`config.mk`:
```
export PLATFORM = ihp-sg13g2
export DESIGN_NAME = multicycle_controller
export DESIGN_NICKNAME = d
export VERILOG_FILES = /design/src/rtl/riscv_pkg.sv /design/src/rtl/alu_decoder.sv /design/src/rtl/multicycle_controller.sv
export SDC_FILE = /design/constraint.sdc
export NUM_CORES = 1
export LEC_CHECK = 0
export BUFFER_PORTS_ARGS = -buffer_cell sg13g2_buf_2
export CORE_AREA = 18 18 81 84
export CTS_BUF_LIST = sg13g2_buf_8
export CTS_CLUSTER_DIAMETER = 100
export DETAILED_ROUTE_END_ITERATION = 16
export DIE_AREA = 0 0 99 102
export SETUP_SLACK_MARGIN = 0.05
export SKIP_LAST_GASP = 1
export SLEW_MARGIN = 20
export SYNTH_ARGS = -nofsm -noshare
export SYNTH_HDL_FRONTEND = slang
export SYNTH_HIERARCHICAL = 1
export SYNTH_SLANG_ARGS = --single-unit
export TNS_END_PERCENT = 50
```
`constraint.sdc`:
```
create_clock -name clk -period 1.5 [get_ports clk]
set_clock_uncertainty 0.15 [all_clocks]
set_input_delay 0.45 -clock clk [delete_from_list [all_inputs] [get_ports clk]]
set_output_delay 0.45 -clock clk [all_outputs]
set_load 0.1 [all_outputs]
```
`src/rtl/riscv_pkg.sv`:
```
// Shared encodings for the multicycle RISC-V controller: FSM states, opcodes,
// ALU operation codes and datapath mux select values.
package riscv_pkg;

    typedef enum logic [3:0] {
        S_FETCH    = 4'd0,
        S_DECODE   = 4'd1,
        S_MEMADR   = 4'd2,
        S_MEMREAD  = 4'd3,
        S_MEMWB    = 4'd4,
        S_MEMWRITE = 4'd5,
        S_EXECUTER = 4'd6,
        S_EXECUTEI = 4'd7,
        S_ALUWB    = 4'd8,
        S_BRANCH   = 4'd9,
        S_JAL      = 4'd10
    } state_t;

    localparam logic [6:0] OP_LOAD   = 7'b0000011;
    localparam logic [6:0] OP_STORE  = 7'b0100011;
    localparam logic [6:0] OP_RTYPE  = 7'b0110011;
    localparam logic [6:0] OP_ITYPE  = 7'b0010011;
    localparam logic [6:0] OP_BRANCH = 7'b1100011;
    localparam logic [6:0] OP_JAL    = 7'b1101111;

    localparam logic [1:0] ALUOP_ADD  = 2'b00;
    localparam logic [1:0] ALUOP_SUB  = 2'b01;
    localparam logic [1:0] ALUOP_FUNC = 2'b10;

    localparam logic [2:0] ALU_ADD = 3'b000;
    localparam logic [2:0] ALU_SUB = 3'b001;
    localparam logic [2:0] ALU_AND = 3'b010;
    localparam logic [2:0] ALU_OR  = 3'b011;
    localparam logic [2:0] ALU_SLT = 3'b101;

    localparam logic [1:0] RES_ALUOUT    = 2'b00;
    localparam logic [1:0] RES_DATA      = 2'b01;
    localparam logic [1:0] RES_ALURESULT = 2'b10;

    localparam logic [1:0] SRCA_PC    = 2'b00;
    localparam logic [1:0] SRCA_OLDPC = 2'b01;
    localparam logic [1:0] SRCA_RS1   = 2'b10;

    localparam logic [1:0] SRCB_RS2  = 2'b00;
    localparam logic [1:0] SRCB_IMM  = 2'b01;
    localparam logic [1:0] SRCB_FOUR = 2'b10;

    localparam logic [1:0] IMM_I = 2'b00;
    localparam logic [1:0] IMM_S = 2'b01;
    localparam logic [1:0] IMM_B = 2'b10;
    localparam logic [1:0] IMM_J = 2'b11;

    function automatic logic [1:0] imm_sel(input logic [6:0] op);
        case (op)
            OP_STORE:  imm_sel = IMM_S;
            OP_BRANCH: imm_sel = IMM_B;
            OP_JAL:    imm_sel = IMM_J;
            default:   imm_sel = IMM_I;
        endcase
    endfunction

endpackage

```
`src/rtl/alu_decoder.sv`:
```
// Maps the controller's ALUOp plus instruction fields to the ALU operation code.
module alu_decoder
    import riscv_pkg::*;
(
    input  logic [1:0] ALUOp,
    input  logic [2:0] funct3,
    input  logic       op5,
    input  logic       funct7b5,
    output logic [2:0] ALUControl
);

    // ALU operation select
    always_comb begin
        ALUControl = ALU_ADD;
        case (ALUOp)
            ALUOP_ADD: ALUControl = ALU_ADD;
            ALUOP_SUB: ALUControl = ALU_SUB;
            ALUOP_FUNC: begin
                case (funct3)
                    // only R-type (op[5]=1) may select sub; addi never does
                    3'b000: begin
                        if (op5 && funct7b5) begin
                            ALUControl = ALU_SUB;
                        end else begin
                            ALUControl = ALU_ADD;
                        end
                    end
                    3'b010:  ALUControl = ALU_SLT;
                    3'b110:  ALUControl = ALU_OR;
                    3'b111:  ALUControl = ALU_AND;
                    default: ALUControl = ALU_ADD;
                endcase
            end
            default: ALUControl = ALU_ADD;
        endcase
    end

endmodule

```
`src/rtl/multicycle_controller.sv`:
```
// Moore-style main FSM for a multicycle RISC-V core; all outputs are decoded
// from the state register and the current instruction fields.
module multicycle_controller
    import riscv_pkg::*;
#(
    parameter bit BNE_EN = 1'b1
) (
    input  logic       clk,
    input  logic       reset,
    input  logic [6:0] op,
    input  logic [2:0] funct3,
    input  logic       funct7b5,
    input  logic       Zero,
    output logic       PCWrite,
    output logic       AdrSrc,
    output logic       MemWrite,
    output logic       IRWrite,
    output logic [1:0] ResultSrc,
    output logic [1:0] ALUSrcA,
    output logic [1:0] ALUSrcB,
    output logic [2:0] ALUControl,
    output logic [1:0] ImmSrc,
    output logic       RegWrite
);

    state_t     state_q, state_d;
    logic [1:0] alu_op_s;
    logic       branch_s;
    logic       pc_update_s;
    logic       mem_write_s;
    logic       reg_write_s;
    logic       taken_s;

    // State register with synchronous reset
    always_ff @(posedge clk) begin
        if (reset) begin
            state_q <= S_FETCH;
        end else begin
            state_q <= state_d;
        end
    end

    // Next-state logic
    always_comb begin
        state_d = S_FETCH;
        case (state_q)
            S_FETCH: state_d = S_DECODE;
            S_DECODE: begin
                case (op)
                    OP_LOAD, OP_STORE: state_d = S_MEMADR;
                    OP_RTYPE:          state_d = S_EXECUTER;
                    OP_ITYPE:          state_d = S_EXECUTEI;
                    OP_BRANCH:         state_d = S_BRANCH;
                    OP_JAL:            state_d = S_JAL;
                    default:           state_d = S_FETCH;
                endcase
            end
            S_MEMADR: begin
                if (op == OP_LOAD) begin
                    state_d = S_MEMREAD;
                end else begin
                    state_d = S_MEMWRITE;
                end
            end
            S_MEMREAD:  state_d = S_MEMWB;
            S_EXECUTER: state_d = S_ALUWB;
            S_EXECUTEI: state_d = S_ALUWB;
            S_JAL:      state_d = S_ALUWB;
            default:    state_d = S_FETCH;
        endcase
    end

    // Per-state control decode
    always_comb begin
        AdrSrc      = 1'b0;
        mem_write_s = 1'b0;
        IRWrite     = 1'b0;
        ResultSrc   = RES_ALUOUT;
        ALUSrcA     = SRCA_PC;
        ALUSrcB     = SRCB_RS2;
        alu_op_s    = ALUOP_ADD;
        reg_write_s = 1'b0;
        branch_s    = 1'b0;
        pc_update_s = 1'b0;
        case (state_q)
            S_FETCH: begin
                IRWrite     = 1'b1;
                ALUSrcB     = SRCB_FOUR;
                ResultSrc   = RES_ALURESULT;
                pc_update_s = 1'b1;
            end
            S_DECODE: begin
                ALUSrcA = SRCA_OLDPC;
                ALUSrcB = SRCB_IMM;
            end
            S_MEMADR: begin
                ALUSrcA = SRCA_RS1;
                ALUSrcB = SRCB_IMM;
            end
            S_MEMREAD: AdrSrc = 1'b1;
            S_MEMWB: begin
                ResultSrc   = RES_DATA;
                reg_write_s = 1'b1;
            end
            S_MEMWRITE: begin
                AdrSrc      = 1'b1;
                mem_write_s = 1'b1;
            end
            S_EXECUTER: begin
                ALUSrcA  = SRCA_RS1;
                alu_op_s = ALUOP_FUNC;
            end
            S_EXECUTEI: begin
                ALUSrcA  = SRCA_RS1;
                ALUSrcB  = SRCB_IMM;
                alu_op_s = ALUOP_FUNC;
            end
            S_ALUWB: reg_write_s = 1'b1;
            S_BRANCH: begin
                ALUSrcA  = SRCA_RS1;
                alu_op_s = ALUOP_SUB;
                branch_s = 1'b1;
            end
            S_JAL: begin
                ALUSrcA     = SRCA_OLDPC;
                ALUSrcB     = SRCB_FOUR;
                pc_update_s = 1'b1;
            end
            default: begin
                IRWrite = 1'b0;
            end
        endcase
    end

    // Branch resolution, immediate select and reset gating of the write strobes
    always_comb begin
        if (BNE_EN && (funct3 == 3'b001)) begin
            taken_s = ~Zero;
        end else begin
            taken_s = Zero;
        end
        PCWrite  = pc_update_s | (branch_s & taken_s);
        ImmSrc   = imm_sel(op);
        // the state only returns to FETCH at the next edge, so block writes now
        MemWrite = mem_write_s & ~reset;
        RegWrite = reg_write_s & ~reset;
    end

    alu_decoder u_alu_decoder (
        .ALUOp      (alu_op_s),
        .funct3     (funct3),
        .op5        (op[5]),
        .funct7b5   (funct7b5),
        .ALUControl (ALUControl)
    );

endmodule

```
==> run summary, run 1 <==
Status: finished, violations left
Failing checks: negative setup slack
Worst hold path depth: 3
First-pass GRT wire length: 5760 um
Worst path top cell family by delay: simple AND/OR/NAND/NOR gates
Max-cap violations: 0
Synth Warn #: 4
Post-CTS Hold Fix Bufs: 0
Synth cell types: 28
Worst R2R Path Depth: 7
CTS clock-pin slew for the worst setup and hold paths: 0.02 ns
Worst reg2reg endpoint: state_q[3]
# DRC: 0
Post-synthesis cell count: 82
Gr usage total: 0.0528
Antenna Nets Post-Route: 0
Most common cell after layout, fill and taps aside: buf_1
WL/cell: 22.0 um
Slowest stage delay, CP: 0.14 ns
CTS Buffer Depth: 2
Final Max Tran Viols: 0
WP buf/inv: 2
Worst flop-to-flop path startpoint: state_q[2]
Dpl cells: 140
Slowest stage cell, crit path: nor3_2
Vias in the first global route: 870
Fillers: 206
Largest registers: state_q: 4 flops
Number of I/O port buffers: 29
Fin worst setup slack: -0.169 ns
Worst path cell trace: buf_16 > nand3b_1 > nor2_1 > o21ai_1 > nor3_2 > buf_16
Largest net degree at the start of global routing: 9
H-tree depth: 1
Post-route cell area: 2520 um^2
HPWL Detailed: 2560 um
Clock Sinks: 4
Pint: 0.405 mW
Clock latency on the worst-skew pair: 0.12 ns
Hold_sp: state_q[1]
Net Sw Power: 0.136 mW
Die Wd: 99 um
Post-Route Utilization: 0.629
Hold WS: 0.289 ns
Iteration-0 DRC Markers: 99
IO Pins: 30
Chip Height: 102 um
Top reg by flops: state_q
Ratio of cells with drive above 1 in the final layout: 0.374
Type of the worst min-delay path: flip-flop to flip-flop
Initial antenna violation count: 0
Hold Path End: state_q[2]
Synthesized area: 963 um^2
Final Hold Vio Count: 0
Sequential element share of the synthesized area: 0.203
Max-fanout violation count: 0
Final setup fails: 12
TritonCTS Buffers: 3
Combinational fraction of design power: 0.387
Critical path type: input port to output pin
1st-pass router iterations: 4
Clock Power Share: 0.336
Commonest non-fill, non-tap cells in the layout: 51 x buf_1, 16 x buf_16, 14 x buf_2
Cell Pwr Density: 214 nW/um^2
Max VDD drop: 3700 uV
Die ar.: 10100 um^2
Routed via count: 943
Post-Route WL: 3830 um
#FFs+latches synth: 4
Largest register FFs: 4
Syn avg cell area: 11.7 um^2
Clk root buf: buf_8
Non-filler instance count after layout: 174
Worst reg2reg setup slack: 0.46 ns
Row cnt: 17
Tightest Pin Transition: 0.214 ns
CP required: 0.90 ns
Switching Share: 0.252
CP most frequent cell: buf_16
N_taps: 0
Area Growth Syn to Fin: 162%
GPL Wtd Cong: 0.491
Initial Utilization: 0.240
Setup crit end kind: output pin
Global route total overflow: 0
CP Max Fanout: 2
CTS tree: done
Sequential share of power: 0.277
CP Launch Type: input port
Placed cell areas: 2000 um^2
Core ar.: 4010 um^2
N_diodes: 0
Slew margin rel.: 0.915
Data arrival, critical path: 1.07 ns
Crit path time final: 1.67 ns
Final period utilization: 1.11
Unrepaired setup endpoints after global routing: yes
Max Fclk: 0.599 GHz
Leakage: 129 nW
Via density: 5.42
Final net count: 190
## synthesized netlist by cell type
cell type | number | area (um^2)
nor2_1 | 11 | 79.8
nor3_1 | 8 | 72.6
a21oi_1 | 6 | 54.4
inv_1 | 6 | 32.7
nand2b_1 | 6 | 54.4
dfrbpq_1 | 4 | 196
o21ai_1 | 4 | 36.3
nand2_1 | 3 | 21.8
nand3b_1 | 3 | 38.1
nor2b_1 | 3 | 27.2
nor4_1 | 3 | 32.7
and2_1 | 2 | 18.1
buf_4 | 2 | 29.0
nand3_1 | 2 | 18.1
nor3_2 | 2 | 32.7
or2_1 | 2 | 18.1
or3_1 | 2 | 25.4
xnor2_1 | 2 | 29.0
xor2_1 | 2 | 29.0
a21o_1 | 1 | 12.7
a221oi_1 | 1 | 14.5
a22oi_1 | 1 | 10.8
buf_1 | 1 | 7.26
buf_2 | 1 | 9.07
buf_8 | 1 | 23.6
nand4_1 | 1 | 10.9
nor4_2 | 1 | 21.8
tiehi | 1 | 7.26
## power by group through the flow
stage	logic, mW	clock network (mW)	registers [mW]
2_1_floorplan	0.0837	0	0.150
3_3_place_gp	0.168	0	0.151
3_5_place_dp	0.171	0	0.151
4_1_cts	0.188	0.187	0.149
5_1_grt	0.220	0.193	0.150
6_report	0.209	0.182	0.150
## repair_timing
action / CTS / global route
gates cloned: 0 / 0
setup buffers: 15 / 19
pin swaps: 6 / 12
setup endpoints to repair: 15 / 18
gates resized for setup: 16 / 14
## worst reg2reg max path, stage delays in order (launching register included)
cell and delay [ns]:
dfrbpq_2 0.19, nand2b_1 0.09, buf_1 0.07, buf_1 0.07, buf_1 0.07, o21ai_1 0.11
a22oi_1 0.10, nor2_1 0.06
## metal layers
metal | up-vias | GRT usage | wire length [um]
Metal1 | 461 | - | -
Metal2 | 438 | 0.157 | 2340
Metal3 | 44 | 0.0643 | 1270
Metal4 | 0 | 0 | 227
Metal5 | - | 0 | 0
## cell families after synthesis
kind of cell / after synthesis / share of synthesized area
other cells: 1 / 0.00753
xor+xnor: 4 / 0.0603
compound gates: 13 / 0.134
flops: 4 / 0.203
buf+inv: 11 / 0.105
simple gates: 49 / 0.490
## cell type report
class,count,area [um^2],area share
clock buffers,3,70.8,0.0280
inverters,6,41.7,0.0165
tie cells,4,29.0,0.0115
multi-input cells,66,729,0.289
repair buffers,91,1450,0.574
flip-flops and latches,4,203,0.0805
## per-stage QoR
stage                     TNS, ns  setup WS, ns  total power [mW]
after floorplan             -4.51        -0.624             0.233
after global routing        -2.23        -0.267             0.563
after detailed placement   -0.731        -0.172             0.322
after CTS                   -1.07        -0.166             0.524
after global placement     -0.661        -0.154             0.318
final                       -1.18        -0.169             0.541
## how the worst max path moves through the flow
stage,start,to,slack [ns],depth (start not counted)
2_1_floorplan,funct3[2],ALUControl[0],-0.62,2
3_5_place_dp,op[4],ImmSrc[0],-0.17,6
4_1_cts,op[4],ImmSrc[0],-0.17,6
5_1_grt,op[4],ImmSrc[0],-0.27,6
3_3_place_gp,op[4],ImmSrc[0],-0.15,6
6_report,op[4],ImmSrc[0],-0.17,6
Note: power is estimated with default switching activity, not from simulation.
==> run 2: changes to the inputs <==
- ABC_AREA: unset -> 1
==> run 2 against run 1 <==
Against the previous run:
- the run still ends with negative setup slack unresolved
- die area stayed put
- non-clock buffer count is 28 lower
- flip-flop and latch count stayed put
- final cell count is 7.5% lower
- synthesized cell count is 13% higher
==> run summary, run 2 <==
Synth cell types: 25
Cell taking the most area after synthesis: dfrbpq_1
Top reg by flops: state_q
Synthesized area: 992 um^2
N_diodes: 0
CTS tree: done
Antenna Nets Post-Route: 0
Hold_sp: state_q[0]
Max-fanout violation count: 0
Most common cell after layout, fill and taps aside: buf_1
HPWL Detailed: 2300 um
Largest registers: state_q: 4 flops
Yosys top cell area share: 0.197
H-tree depth: 1
N_taps: 0
Leading cell type by number of instances after synthesis: inv_1
Final net count: 177
Gr usage total: 0.0392
Post-synth top flop: dfrbpq_1
Post-CTS Hold Fix Bufs: 0
Hold WS: 0.238 ns
Fillers: 229
Metal2 Wirelength: 1740 um
Via density: 4.68
Final setup fails: 8
CP required: 0.90 ns
Chip Height: 102 um
Crit path time final: 1.63 ns
Die Wd: 99 um
# DRC: 0
Initial antenna violation count: 0
Initial Utilization: 0.248
Core ar.: 4010 um^2
Setup crit end kind: output pin
Largest register FFs: 4
Non-filler instance count after layout: 161
Pwr Total: 0.501 mW
1st-pass router iterations: 4
Max Fclk: 0.612 GHz
Row cnt: 17
Metal3 wire length: 1110 um
Number of I/O port buffers: 29
Largest net degree at the start of global routing: 8
Unrepaired setup endpoints after global routing: yes
Dpl cells: 143
IO Pins: 30
Area Growth Syn to Fin: 120%
Data arrival, critical path: 1.03 ns
Worst flop-to-flop path startpoint: state_q[2]
First-pass GRT wire length: 4350 um
Largest cells by area after synthesis: dfrbpq_1 20%, nand3_1 9.1%, nand2_2 7.7%
Routed via count: 753
Detail Route Metal4 WL: 5 um
CTS clock-pin slew for the worst setup and hold paths: 0.02 ns
Syn avg cell area: 10.7 um^2
Type of the worst min-delay path: flip-flop to flip-flop
Clock Sinks: 4
Final Hold Vio Count: 0
Cell Pwr Density: 230 nW/um^2
Die ar.: 10100 um^2
TritonCTS Buffers: 3
Worst hold path depth: 3
Worst R2R Path Depth: 7
Fin worst setup slack: -0.134 ns
Global route total overflow: 0
Clock latency on the worst-skew pair: 0.12 ns
Slew margin rel.: 0.913
Critical path type: input port to output pin
Synth top cells by count: 11 x inv_1, 10 x nand2_1, 10 x nand3_1, 10 x nor2_1, 7 x nand2_2
Leakage: 143 nW
Vias in the first global route: 735
Worst reg2reg setup slack: 0.43 ns
Tightest Pin Transition: 0.218 ns
Post-synthesis cell count: 93
Max VDD drop: 2630 uV
Clk root buf: buf_8
#FFs+latches synth: 4
Final period utilization: 1.09
Ratio of cells with drive above 1 in the final layout: 0.578
Hold Path End: state_q[0]
Failing checks: negative setup slack
Post-Route WL: 2860 um
CTS Buffer Depth: 2
Final Max Tran Viols: 0
Max-cap violations: 0
Synth Warn #: 4
Commonest non-fill, non-tap cells in the layout: 28 x buf_1, 14 x buf_8, 14 x buf_2
CP Max Fanout: 3
Sequential element share of the synthesized area: 0.197
Status: finished, violations left
Iteration-0 DRC Markers: 33
Worst reg2reg endpoint: state_q[1]
CP Launch Type: input port
GPL Wtd Cong: 0.509
WL/cell: 17.7 um
[run 2: layout make-up]
cell class                 count  area [um^2]  area share
clock buffer                   3         70.8      0.0324
inverter                      19          147      0.0674
tie                            4         29.0      0.0133
multi-input combinational     68          719       0.329
timing repair buffer          63         1010       0.464
sequential                     4          203      0.0932
[run 2: per-layer routing]
layer,share of wire,global-route usage
Metal5,0,0
Metal4,0.0018,0
Metal3,0.39,0.0535
Metal2,0.61,0.109
[run 2: cells by family (layout without fill, tap and decap cells)]
family	count (synthesis)	count (layout)	share of synthesized area
and+or+nand+nor	59	59	0.567
other	1	4	0.00731
buffers and inverters	20	85	0.137
DFF	4	4	0.197
AOI/OAI and AO/OA	9	9	0.0914
[run 2: where the power goes]
group	internal, mW	switching (mW)	total [mW]
registers	0.148	0.00197	0.150
logic	0.0751	0.0914	0.166
clock network	0.146	0.0378	0.184
[run 2: critical path: stages]
cell and delay [ns]:
buf_16 0.05, nand2_2 0.07, nor3_2 0.13, inv_2 0.05
nand2_2 0.03, and3_2 0.15, buf_16 0.10
[run 2: how the worst max path moves through the flow]
stage	from	to	slack [ns]
after floorplan	state_q[1]	PCWrite	-0.44
after global placement	op[1]	ImmSrc[0]	-0.13
after detailed placement	op[3]	ImmSrc[0]	-0.16
after CTS	op[3]	ImmSrc[0]	-0.14
after global routing	op[0]	ImmSrc[0]	-0.17
final	op[0]	ImmSrc[0]	-0.13
[run 2: repair_timing]
item	CTS	global route
endpoints found under the setup margin	13	16
pin swaps	10	14
setup buffers	7	9
gates resized for setup	16	17
[run 2: metrics by stage]
step / area [um^2] / setup slack (ns) / setup TNS, ns / util
3_3_place_gp: 1740 / -0.133 / -0.458 / 0.434
2_1_floorplan: 1060 / -0.439 / -2.02 / -
6_report: 2180 / -0.134 / -0.439 / 0.544
4_1_cts: 1980 / -0.138 / -0.561 / 0.493
5_1_grt: 2180 / -0.173 / -1.05 / 0.544
3_5_place_dp: 1740 / -0.157 / -0.518 / 0.434
